### config.mk
export PLATFORM = ihp-sg13g2
export DESIGN_NAME = bnn_layer_seq_flat
export DESIGN_NICKNAME = d
export VERILOG_FILES = /design/src/rtl/bnn_pkg.sv /design/src/rtl/bnn_layer_seq_if.sv /design/src/rtl/bnn_xnor_popcount.sv /design/src/rtl/bnn_layer_seq.sv /design/src/flat_wrapper.sv
export SDC_FILE = /design/constraint.sdc
export NUM_CORES = 1
export LEC_CHECK = 0
export ABC_AREA = 1
export BUFFER_PORTS_ARGS = -buffer_cell sg13g2_buf_2
export CAP_MARGIN = 20
export CORE_ASPECT_RATIO = 1.25
export CORE_MARGIN = 35
export CORE_UTILIZATION = 62
export CTS_CLUSTER_DIAMETER = 30
export CTS_CLUSTER_SIZE = 4
export DETAILED_ROUTE_END_ITERATION = 12
export GPL_ROUTABILITY_DRIVEN = 0
export GPL_TIMING_DRIVEN = 0
export PLACE_DENSITY = 0.86
export SLEW_MARGIN = 0
export SYNTH_ARGS = -nofsm -noshare
export SYNTH_HDL_FRONTEND = slang
export SYNTH_SLANG_ARGS = --single-unit
### constraint.sdc
create_clock -name clk -period 2.97 [get_ports clk]
set_input_delay 0 -clock clk [delete_from_list [all_inputs] [get_ports clk]]
set_output_delay 0 -clock clk [all_outputs]
set_load 0.05 [all_outputs]
### src/rtl/bnn_pkg.sv
// Shared width helpers and popcount for the binary-neural-network layer.
package bnn_pkg;

    localparam int unsigned PopMaxW = 64;
    localparam int unsigned PopCntW = $clog2(PopMaxW + 1);

    // Index width that never collapses to zero bits for single-entry arrays.
    function automatic int unsigned idx_w(input int unsigned n);
        return (n > 1) ? $clog2(n) : 1;
    endfunction

    function automatic int unsigned max_u(input int unsigned a, input int unsigned b);
        return (a > b) ? a : b;
    endfunction

    function automatic int unsigned cnt_w(input int unsigned in_w, input int unsigned beats);
        return $clog2(in_w * beats + 1);
    endfunction

    function automatic logic [PopCntW-1:0] popcount(input logic [PopMaxW-1:0] v);
        logic [PopCntW-1:0] c;
        c = '0;
        for (int i = 0; i < PopMaxW; i++) begin
            c = c + PopCntW'(v[i]);
        end
        return c;
    endfunction

endpackage

### src/rtl/bnn_layer_seq_if.sv
// Beat stream, config write and result handshakes of the BNN layer.
interface bnn_layer_seq_if
    import bnn_pkg::*;
#(
    parameter int unsigned IN_W    = 8,
    parameter int unsigned BEATS   = 4,
    parameter int unsigned NEURONS = 4
);
    localparam int unsigned CntW   = cnt_w(IN_W, BEATS);
    localparam int unsigned NeurW  = idx_w(NEURONS);
    localparam int unsigned BeatW  = idx_w(BEATS);
    localparam int unsigned WDataW = max_u(IN_W, CntW);

    logic               in_valid;
    logic               in_ready;
    logic [IN_W-1:0]    in_data;
    logic               w_valid;
    logic               w_ready;
    logic               w_thr;
    logic [NeurW-1:0]   w_neuron;
    logic [BeatW-1:0]   w_beat;
    logic [WDataW-1:0]  w_data;
    logic               out_valid;
    logic               out_ready;
    logic [NEURONS-1:0] out_bits;

    modport master (
        output in_valid, in_data, w_valid, w_thr, w_neuron, w_beat, w_data, out_ready,
        input  in_ready, w_ready, out_valid, out_bits
    );

    modport slave (
        input  in_valid, in_data, w_valid, w_thr, w_neuron, w_beat, w_data, out_ready,
        output in_ready, w_ready, out_valid, out_bits
    );

endinterface

### src/rtl/bnn_xnor_popcount.sv
// One neuron's per-beat match count: popcount of XNOR(input word, weight word).
module bnn_xnor_popcount
    import bnn_pkg::*;
#(
    parameter int unsigned IN_W  = 8,
    parameter int unsigned CNT_W = 6
) (
    input  logic [IN_W-1:0]  a_i,
    input  logic [IN_W-1:0]  b_i,
    output logic [CNT_W-1:0] match_o
);
    logic [IN_W-1:0]    eq;
    logic [PopMaxW-1:0] eq_wide;

    // Extend after the inversion so the padding bits stay zero.
    assign eq      = ~(a_i ^ b_i);
    assign eq_wide = PopMaxW'(eq);
    assign match_o = CNT_W'(popcount(eq_wide));

endmodule

### src/rtl/bnn_layer_seq.sv
// NEURONS parallel XNOR-popcount neurons over a BEATS-word input sample with
// loadable weights/thresholds and valid/ready flow control.
module bnn_layer_seq
    import bnn_pkg::*;
#(
    parameter int unsigned IN_W    = 8,
    parameter int unsigned BEATS   = 4,
    parameter int unsigned NEURONS = 4
) (
    input logic            clk,
    input logic            rst,
    bnn_layer_seq_if.slave bus
);
    localparam int unsigned      CntW     = cnt_w(IN_W, BEATS);
    localparam int unsigned      BeatW    = idx_w(BEATS);
    localparam logic [BeatW-1:0] LastBeat = BeatW'(BEATS - 1);

    logic [IN_W-1:0]    weight_q [NEURONS][BEATS];
    logic [CntW-1:0]    thr_q    [NEURONS];
    logic [CntW-1:0]    acc_q    [NEURONS];
    logic [CntW-1:0]    acc_d    [NEURONS];
    logic [CntW-1:0]    match    [NEURONS];
    logic [CntW-1:0]    sum      [NEURONS];
    logic [NEURONS-1:0] fire;
    logic [BeatW-1:0]   beat_q, beat_d;
    logic               out_valid_q, out_valid_d;
    logic [NEURONS-1:0] out_bits_q, out_bits_d;
    logic               last_beat, in_ready, w_ready, in_fire, w_fire;

    // Only the final beat stalls, and only if it would clobber an unconsumed result.
    assign last_beat     = (beat_q == LastBeat);
    assign in_ready      = !(last_beat && out_valid_q && !bus.out_ready);
    assign w_ready       = (beat_q == '0);
    assign in_fire       = bus.in_valid && in_ready;
    assign w_fire        = bus.w_valid && w_ready;
    assign bus.in_ready  = in_ready;
    assign bus.w_ready   = w_ready;
    assign bus.out_valid = out_valid_q;
    assign bus.out_bits  = out_bits_q;

    for (genvar n = 0; n < NEURONS; n++) begin : g_neuron
        bnn_xnor_popcount #(
            .IN_W  (IN_W),
            .CNT_W (CntW)
        ) u_pc (
            .a_i     (bus.in_data),
            .b_i     (weight_q[n][beat_q]),
            .match_o (match[n])
        );
        assign sum[n]  = acc_q[n] + match[n];
        assign fire[n] = (sum[n] >= thr_q[n]);
    end

    always_comb begin
        beat_d      = beat_q;
        acc_d       = acc_q;
        out_valid_d = out_valid_q;
        out_bits_d  = out_bits_q;
        if (out_valid_q && bus.out_ready) begin
            out_valid_d = 1'b0;
        end
        if (in_fire) begin
            if (last_beat) begin
                beat_d      = '0;
                acc_d       = '{default: '0};
                out_valid_d = 1'b1;
                out_bits_d  = fire;
            end else begin
                beat_d = beat_q + 1'b1;
                acc_d  = sum;
            end
        end
    end

    always_ff @(posedge clk) begin
        if (rst) begin
            beat_q      <= '0;
            acc_q       <= '{default: '0};
            thr_q       <= '{default: '0};
            out_valid_q <= 1'b0;
            out_bits_q  <= '0;
            for (int n = 0; n < NEURONS; n++) begin
                for (int b = 0; b < BEATS; b++) begin
                    weight_q[n][b] <= '0;
                end
            end
        end else begin
            beat_q      <= beat_d;
            acc_q       <= acc_d;
            out_valid_q <= out_valid_d;
            out_bits_q  <= out_bits_d;
            if (w_fire && (32'(bus.w_neuron) < NEURONS)) begin
                if (bus.w_thr) begin
                    thr_q[bus.w_neuron] <= bus.w_data[CntW-1:0];
                end else if (32'(bus.w_beat) < BEATS) begin
                    weight_q[bus.w_neuron][bus.w_beat] <= bus.w_data[IN_W-1:0];
                end
            end
        end
    end

endmodule

### src/flat_wrapper.sv
// flat-port wrapper written by rule: the top's interface ports become plain ports
module bnn_layer_seq_flat import bnn_pkg::*;
#(
    parameter int unsigned IN_W    = 8,
    parameter int unsigned BEATS   = 4,
    parameter int unsigned NEURONS = 4
)
  (clk, rst, bus_in_valid, bus_in_data, bus_w_valid, bus_w_thr, bus_w_neuron, bus_w_beat, bus_w_data, bus_out_ready, bus_in_ready, bus_w_ready, bus_out_valid, bus_out_bits);
  bnn_layer_seq_if #(.IN_W(IN_W), .BEATS(BEATS), .NEURONS(NEURONS)) bus_i ();
  input logic clk;
  input logic rst;
  input wire logic [$bits(bus_i.in_valid)-1:0] bus_in_valid;
  input wire logic [$bits(bus_i.in_data)-1:0] bus_in_data;
  input wire logic [$bits(bus_i.w_valid)-1:0] bus_w_valid;
  input wire logic [$bits(bus_i.w_thr)-1:0] bus_w_thr;
  input wire logic [$bits(bus_i.w_neuron)-1:0] bus_w_neuron;
  input wire logic [$bits(bus_i.w_beat)-1:0] bus_w_beat;
  input wire logic [$bits(bus_i.w_data)-1:0] bus_w_data;
  input wire logic [$bits(bus_i.out_ready)-1:0] bus_out_ready;
  output wire logic [$bits(bus_i.in_ready)-1:0] bus_in_ready;
  output wire logic [$bits(bus_i.w_ready)-1:0] bus_w_ready;
  output wire logic [$bits(bus_i.out_valid)-1:0] bus_out_valid;
  output wire logic [$bits(bus_i.out_bits)-1:0] bus_out_bits;
  assign bus_i.in_valid = bus_in_valid;
  assign bus_i.in_data = bus_in_data;
  assign bus_i.w_valid = bus_w_valid;
  assign bus_i.w_thr = bus_w_thr;
  assign bus_i.w_neuron = bus_w_neuron;
  assign bus_i.w_beat = bus_w_beat;
  assign bus_i.w_data = bus_w_data;
  assign bus_i.out_ready = bus_out_ready;
  assign bus_in_ready = bus_i.in_ready;
  assign bus_w_ready = bus_i.w_ready;
  assign bus_out_valid = bus_i.out_valid;
  assign bus_out_bits = bus_i.out_bits;
  bnn_layer_seq #(.IN_W(IN_W), .BEATS(BEATS), .NEURONS(NEURONS)) u_core (.clk(clk), .rst(rst), .bus(bus_i));
endmodule
* Word level (Yosys, flattened, before mapping) *
Memories as Yosys holds them, arrays and structs flattened.
Index checks and enable logic that the tools add are counted.

cells by class
  $add $sub $neg = 33
  $lt $le $gt $ge = 9
  equal/unequal tests = 1
  mux-type cells = 31
  bitwise logic cells = 11
  reductions and logical operators = 13

operator list
  cell                                                         number
  2-to-1 mux 32 bit                                            3
  2-to-1 mux 8 bit                                             9
  binary-select mux 8 bit (select 2 bit)                       4
  adder 6 x 1 -> 6 bit                                         8
  NOT 8 bit                                                    4
  OR reduction 32 bit                                          1
  bitwise XOR 8 bit                                            4
  adder 5 x 1 -> 6 bit                                         4
  adder 6 bit                                                  4
  bitwise mux 24 bit                                           1
  >= comparator 6 bit                                          4
  2-to-1 mux 24 bit                                            1
  adder 4 x 1 -> 5 bit                                         4
  adder 3 x 1 -> 4 bit                                         4
  demux 8 bit (select 2 bit)                                   1
  adder 2 x 1 -> 3 bit                                         4
  demux 6 bit (select 2 bit)                                   1
  >= comparator 3 bit (second input constant)                  3
  NOT 2 -> 3 bit                                               3
  adder 1 x 1 -> 2 bit                                         4
  2-to-1 mux 1 bit                                             8
  logical AND 1 bit                                            7
  less-than comparator 3 x 1 -> 1 bit (second input constant)  2
  2-to-1 mux 6 bit                                             1
  6 further kinds                                              9

word-level totals
  flip-flop bits (word level) = 55
  memory bits (writable) = 128
  bits of input ports = 26
  output and inout port bits = 7
  word-level logic and storage cells = 110
  memories kept = 1

memories
  name             words  width  read ports  clocked after memory_dff  wr ports  line                 source
  u_core.weight_q  4      32     4           0                         4         bnn_layer_seq.sv:18  logic [IN_W-1:0] weight_q [NEURONS][BEATS];

* Logic depth before layout (Yosys ltp) *
Gate-level depths: netlist of run 1.

  word-level depth = 15
  depth in mapped cells = 36
  gate-level depth less buffers = 34

* Modules after synthesis *
From an unflattened synthesis of run 1, not the netlist that was laid out.

second synthesis, totals
  cell total of the unflattened synthesis = 1,269
  area, all modules = 18,687.8 µm²

by module, submodules not included
  module                                           times used  cells each  area an instance (µm²)  sequential area each (µm²)
  bnn_layer_seq                                    1           1,052       16,483.3                8,965.0
  bnn_xnor_popcount (u_core.g_neuron[0].u_pc ...)  3           54          546.1                   0.0
  bnn_xnor_popcount (u_core.g_neuron[3].u_pc)      1           55          566.1                   0.0

* Worst setup path after synthesis of run 1 *
Ideal clock, no wire load.

  path type = reg-to-reg
  start = register u_core.beat_q[1]
  end = register u_core.out_bits_q[2], in the netlist u_core.bus.out_bits[2]
  library setup time = 0.126 ns
  arrival = 2.159 ns
  data required time = 2.844 ns
  slack = 0.685 ns
  stages on the path, launching flop included = 29
  path buffers = 2
  clock period less this slack = 2.285 ns
  path through = dfrbpq_1 -> buf_16 -> nor2_2 -> buf_8 -> nand2_2 -> nand2_1 -> nor2_2 -> xnor2_1 -> nand2_2 -> nand2_2 -> nand2_1 -> nand2_1 -> nand2_2 -> nand3_1 -> and2_1 -> xor2_1 -> xnor2_1 -> inv_1 -> o21ai_1 -> nand2_2 -> nand2_2 -> nand2_2 -> nand2_2 -> nand2_2 -> xnor2_1 -> nor2_1 -> nor2_1 -> nand2_1 -> a21oi_1

between the ends
  word-level cells in the longest chain between the ends = 15
  elaborated cells between the ends (all ways) = 21
  classes of those cells = add/sub: 8; order compare: 1; eq/ne: 1; mux: 3; bitwise: 3; reduce/logical: 5

ends and longest elaborated chain
  what                                                  line                     source
  from (decl)                                           bnn_layer_seq.sv:25      logic [BeatW-1:0] beat_q, beat_d;
  from (signal assigned)                                bnn_layer_seq.sv:88      beat_q <= beat_d;
  NOT 2 -> 3 bit (not written as such)                  bnn_layer_seq.sv:47      .b_i (weight_q[n][beat_q]),
  binary-select mux 8 bit (select 2 bit)                bnn_layer_seq.sv:47
  2-to-1 mux 8 bit (not written as such) (2 in series)  bnn_layer_seq.sv:47
  bitwise XOR 8 bit                                     bnn_xnor_popcount.sv:16  assign eq = ~(a_i ^ b_i);
  NOT 8 bit                                             bnn_xnor_popcount.sv:16
  adder 1 x 1 -> 2 bit                                  bnn_pkg.sv:24            c = c + PopCntW'(v[i]);
  adder 2 x 1 -> 3 bit                                  bnn_pkg.sv:24
  adder 3 x 1 -> 4 bit                                  bnn_pkg.sv:24
  adder 4 x 1 -> 5 bit                                  bnn_pkg.sv:24
  adder 5 x 1 -> 6 bit                                  bnn_pkg.sv:24
  adder 6 x 1 -> 6 bit (2 in series)                    bnn_pkg.sv:24
  adder 6 bit                                           bnn_layer_seq.sv:50      assign sum[n] = acc_q[n] + match[n];
  >= comparator 6 bit                                   bnn_layer_seq.sv:51      assign fire[n] = (sum[n] >= thr_q[n]);
  to (signal assigned)                                  bnn_layer_seq.sv:91      out_bits_q <= out_bits_d;
  to (decl)                                             bnn_layer_seq.sv:27      logic [NEURONS-1:0] out_bits_q, out_bits_d;

Several ways; a longest one is shown, not always the timed one. The select of a mux whose other input is x is not followed.
A chain may end at the register's enable or synchronous reset.

* Worst setup path in the final report of run 1 *
  start = register u_core.beat_q[1]
  end = register u_core.out_bits_q[0], in the netlist u_core.bus.out_bits[0]

The elaborated chain is that of the path after synthesis.

==> impl_metrics.ini, run 1 <==
[floorplanning]
fp.dieW_um = 226
core_area_um2 = 29500
tapCellCount = 0
fp.dieArea_um2 = 60100
start_util = 0.642
die_h_um = 265
num_rows = 50
top_level_ports = 33

[synth]
synth_xor_area_frac = 0.0506
synth-seq-cells = 183
ys.flop_type = dfrbpq_1
synth_comb_area_leader = simple AND/OR/NAND/NOR gates
synth-simple-area-share = 0.280
syn_area_per_cell_um2 = 13.9
synth_mux_area_frac = 0
ys_types = 28
ys_seq_area_frac = 0.474
synth_area_um2 = 18900
synthCells = 1361
yosys_warnings = 1
synth_compound_area_frac = 0.134

[cts]
clockBufferDepth = 3
cts_root_buffer = buf_8
clk_latency_ns = 0.37
cts_max_level = 5
clk_pin_slew_ns = 0.03
cts_made_buffers = 49
cts_tree = built
clkSinkCount = 183

[global_route]
antenna_found_initial = 0
grtUsageTotal = 0.0948
grt_pass1_wl_mm = 65.8
gr-total-overflow = 0
grt_max_degree = 17
grt_pass1_vias = 9649

[sta]
rsz0062_at_grt = true
slew_viol_final = 0
finClkSkew_ns = 0.00589
setup_ws_ns = 0.134
tightest_slew_ns = 0.541
setup_viol = 0
fin_crit_sh = 0.955
fin_crit_ns = 2.84
hold_viol = 0
drv_fanout = 1
finalSetupTns_ns = 0
fmax_ghz = 0.353
slew_headroom = 0.784

[run_status]
status = finished, violations left
violations = fanout limit

[critical_path]
crit_start = u_core.beat_q[1]
path_max_fanout = 8
reg2reg_depth = 31
crit_end = u_core.bus.out_bits[0]
arrival_ns = 3.09
r2r_start = u_core.beat_q[1]
start_kind = register
crit_type = reg2reg
crit_required_ns = 3.22
crit_top_cell = nand2_2
cpMaxStageDelayCell = dfrbpq_2
r2r_setup_slack_ns = 0.13
crit_path_max_incr_delay_ns = 0.22
r2r_end = u_core.bus.out_bits[0]
cp-end-kind = register

[cells_and_area]
nets = 1751
final_layout_size_suffix_gt1_frac = 0.126
fin_util = 0.791
n_antenna_cell = 0
instances_no_fill = 1732
area_growth_pct = 23.2

[route]
drt_iter0_drc = 920
firstDrtPassIters = 6
vias_per_cell = 6.14
routed_wl_mm = 45.2
post-route-drc-count = 0
vias = 10600
antenna_left = 0
wl_per_cell_um = 26.1

[placed_design]
io_buffers = 28
dpl.hpwl_mm = 32.8
dpl.cell_count = 1611
pre_cts_ws_ns = -0.664

[power_and_ir_drop]
p_total_mw = 6.79
power_leakage_nw = 537
powerDensity_nw_per_um2 = 291
irDropWorstVdd_uv = 3540

[hold_path]
min_path_type = in2reg
hold_depth = 4

[job]
cap_violations = 0
[cell usage in the layout, fill, tap and decap left out, drive strengths merged, types with 52 or more instances in the layout]
cell / count
a21oi: 78
buf: 211
dfrbpq: 183
inv: 143
nand2: 428
nand3: 104
nor2: 70
o21ai: 165
tiehi: 183
xnor2: 52
[cell families after synthesis]
group                     count (synthesis)
AOI/OAI and AO/OA                       271
xor gates and xnor gates                 66
buffers and inverters                   178
DFF                                     183
other                                     1
and+or+nand+nor                         662
[area by class of cell]
cell class,count,area [um^2]
clock inverter,9,49.0
buffer,43,401
inverter,134,751
multi-input combinational,999,8960
tie,183,1330
fill,1222,6150
timing repair buffer,132,1370
sequential,183,8970
clock buffer,49,1500
[stage by stage]
stage,area (um^2),hold slack (ns)
after global placement,20500,0.216
after detailed placement,20800,0.219
after CTS,22700,0.00847
after global routing,23300,0.0306
final,23300,0.0351
after floorplan,20300,0.131
[report_power, final]
group	switching [mW]	internal, mW	total (mW)
Combinational	0.565	0.346	0.911
Sequential	0.0370	3.43	3.47
Clock	0.801	1.61	2.41
[flip-flops by register name (all words and copies together) (netlist names)]
register              count
u_core.weight_q         128
u_core.bus.out_valid      1
u_core.beat_q             2
u_core.bus.out_bits       4
u_core.thr_q             24
u_core.acc_q             24
[critical path: cells and delay by family, from the launching register on]
family	cells	cell delay, ns
DFF	1	0.22
xor gates and xnor gates	1	0.14
AOI/OAI and AO/OA	4	0.33
buffers and inverters	6	0.45
and+or+nand+nor	20	1.55
[synth_stat cells (all sizes together), types with 14 or more instances]
library cell	instances	area share
a21oi	78	0.039
a22oi	28	0.016
buf	44	0.022
dfrbpq	183	0.47
inv	134	0.039
nand2	428	0.17
nand2b	14	0.0067
nand3	104	0.050
nor2	70	0.029
nor2b	32	0.015
o21ai	165	0.079
xnor2	52	0.040
xor2	14	0.011
[repair_timing]
| action | in CTS | in global routing |
|---|---|---|
| setup endpoints to repair | 166 | 15 |
| hold buffers | 13 | 0 |
| setup buffers | 7 | 44 |
| gates resized for setup | 24 | 73 |
| endpoints found under the hold margin | 50 | 0 |
| pin swaps | 9 | 64 |
[routing by layer]
metal   up-vias  share of wire  GRT usage  wire length, um
Metal5        -        0.00035          0               16
Metal3      663           0.36      0.125            16400
Metal2     4869           0.53      0.260            23700
Metal1     5098              -          -                -
Metal4        7           0.11    0.00972             5010
[worst min-delay path by stage]
| stage | from | end | slack, ns |
|---|---|---|---|
| after floorplan | bus_in_valid | u_core.beat_q[0] | 0.13 |
| after global placement | bus_out_ready | u_core.bus.out_valid | 0.22 |
| after detailed placement | bus_out_ready | u_core.bus.out_valid | 0.22 |
| after CTS | bus_w_neuron[1] | u_core.thr_q[0] | 0.008 |
| after global routing | bus_w_neuron[0] | u_core.thr_q[5] | 0.03 |
| final | bus_w_neuron[0] | u_core.thr_q[0] | 0.04 |
No activity file was read; power rests on OpenSTA's default activity.
==> run 2: changes to the inputs <==
- ABC_AREA: 1 -> not set
- CORE_UTILIZATION: 62 -> 63
- PLACE_DENSITY: 0.86 -> 0.87
==> run 2 against run 1 <==
Against the previous run: the run ends with fanout limit, setup timing unresolved; routed wire length is 23% higher; flip-flop and latch count stayed put; combinational power is 39% higher; largest cell class is now multi-input combinational cells.
==> impl_metrics.ini, run 2 <==
[critical_path]
path_max_fanout = 8
crit_required_ns = 3.22
crit_path_max_incr_delay_ns = 0.22
cpMaxStageDelayCell = xnor2_1
arrival_ns = 3.24
start_kind = register
crit_type = reg2reg
cp-end-kind = register
worstPathCellList = buf_8 -> buf_8 -> buf_8 -> buf_8 -> buf_16 -> mux4_1 -> xnor2_1 -> xor2_1 -> xnor2_1 -> buf_2 -> mux2_1 -> a221oi_1 -> xnor2_1 -> a21oi_2 -> o21ai_1 -> nand3_1 -> o21ai_1 -> nor2_1 -> o21ai_1 -> and4_1
crit_top_cell = buf_8
reg2reg_depth = 20

[floorplanning]
core_area_um2 = 32700
tapCellCount = 0
top_level_ports = 33
die_h_um = 275
fp.dieW_um = 234
num_rows = 53
fp.dieArea_um2 = 64100
start_util = 0.645

[synth]
synth_commonest_cells = nand2_1, dfrbpq_1, o21ai_1
yosys.area.top_type = dfrbpq_1
ys_seq_area_frac = 0.425
ys_types = 38
synthCells = 1333
ys.flop_type = dfrbpq_1
yosys_warnings = 1
synth_top_cell_area_share = 0.425
synthMostInstantiatedCell = nand2_1
synth_area_leaders = dfrbpq_1, nand2_1, o21ai_1, mux4_1, xnor2_1
syn_area_per_cell_um2 = 15.8
synth_area_um2 = 21100
synth-seq-cells = 183

[cells_and_area]
stdcell_area_um2 = 25700
layout_common_cells = nand2_1, buf_1, tiehi, dfrbpq_1, o21ai_1
nets = 1752
multi_input_area_um2 = 10900
largestRegisters = u_core.weight_q (128), u_core.acc_q (24), u_core.thr_q (24)
fin_util = 0.785
final_common_cell = nand2_1
area_growth_pct = 21.7
ff_latch_area_um2 = 8970
n_antenna_cell = 0
regMostFlops = u_core.weight_q
final_layout_size_suffix_gt1_frac = 0.0848
final.fill_count = 1250
largest_reg_flops = 128

[global_route]
grtUsageTotal = 0.104
grt_pass1_vias = 10300
gr-total-overflow = 0
grt_max_degree = 17
grt_pass1_wl_mm = 76.4
antenna_found_initial = 0

[route]
routed_wl_mm = 55.4
vias_per_cell = 6.81
wl_per_cell_um = 32.0
firstDrtPassIters = 5
vias = 11800
drt_iter0_drc = 1165
antenna_left = 0
post-route-drc-count = 0

[sta]
hold_viol = 0
finClkSkew_ns = 0.00609
fmax_ghz = 0.335
fin_crit_sh = 1.01
drv_fanout = 1
tightest_slew_ns = 0.515
rsz0062_at_grt = true
hold_ws_ns = 0.0914
setup_viol = 2
slew_headroom = 0.795
slew_viol_final = 0
setup_ws_ns = -0.0158
fin_crit_ns = 2.99

[power_and_ir_drop]
irDropWorstVdd_uv = 3260
p_clk_frac = 0.340
seq_power_share = 0.483
power_leakage_nw = 628
p_int_mw = 5.60
pwr-share-comb = 0.177
p_sw_frac = 0.220
p_switching_mw = 1.58
powerDensity_nw_per_um2 = 280

[run_status]
violations = fanout limit, setup timing
status = finished, violations left

[job]
cap_violations = 0

[cts]
cts_root_buffer = buf_8
clkSinkCount = 183
clockBufferDepth = 3
cts_max_level = 5
clk_pin_slew_ns = 0.03
cts_made_buffers = 49
cts_tree = built
clk_latency_ns = 0.38

[hold_path]
hold_depth = 4
min_path_type = in2reg

[placed_design]
dpl.hpwl_mm = 37.6
io_buffers = 13
place_area_um2 = 23000
pre_cts_ws_ns = -1.15
run 2: kinds of logic after synthesis:
family,synth area share
muxes,0.0999
other,0.000344
xor gates and xnor gates,0.0750
buffers and inverters,0.0611
DFF,0.425
AOI/OAI and AO/OA,0.131
and+or+nand+nor,0.208
run 2: through the flow:
stage / TNS, ns / instances / total power [mW]
3_5_place_dp: -43.41 / 1593 / 4.55
5_1_grt: -0.573 / 1733 / 7.37
2_1_floorplan: 0 / 1515 / 4.32
6_report: -0.0281 / 1733 / 7.18
3_3_place_gp: 0 / 1528 / 4.48
4_1_cts: 0 / 1681 / 7.00
run 2: what timing repair did:
item / 4_1_cts / 5_1_grt
pin swaps: 16 / 45
gates cloned: 0 / 0
hold buffers: 10 / 0
endpoints found under the setup margin: 153 / 25
setup buffers: 20 / 53
endpoints found under the hold margin: 39 / 0
resized for setup: 31 / 26
run 2: power by group through the flow:
stage,sequential (mW),clock [mW],combinational (mW)
6_report,3.47,2.44,1.27
5_1_grt,3.47,2.53,1.36
4_1_cts,3.47,2.42,1.12
3_5_place_dp,3.50,0,1.05
3_3_place_gp,3.49,0,0.989
2_1_floorplan,3.49,0,0.827
run 2: worst paths after layout:
path	end	from	slack, ns
min reg2reg	u_core.weight_q[2][8]	u_core.weight_q[2][8]	0.30
min	u_core.weight_q[3][17]	rst	0.09
max	u_core.bus.out_bits[2]	u_core.beat_q[0]	-0.02
max reg2reg	u_core.bus.out_bits[2]	u_core.beat_q[0]	-0.02
run 2: cell type report:
cell class,count,share of cell area
inverters,26,0.00551
clock inverters,9,0.00191
flip-flops and latches,183,0.349
plain buffers,114,0.0474
tie cells,183,0.0517
multi-input cells,1008,0.425
repair buffers,161,0.0600
clock buffers,49,0.0586
run 2: routing by layer:
layer   global-route usage  routed length (um)
Metal2               0.277               27000
Metal3               0.135               19900
Metal5                   0                 134
Metal4              0.0178                8400
run 2: worst max-delay path: cells and delay by family (launching register included):
kind	cells	cell delay, ns
multiplexers	2	0.33
flip-flops	1	0.19
XOR/XNOR	4	0.77
AO/OA/AOI/OAI	5	0.64
AND/OR/NAND/NOR	3	0.35
buffers and inverters	6	0.56
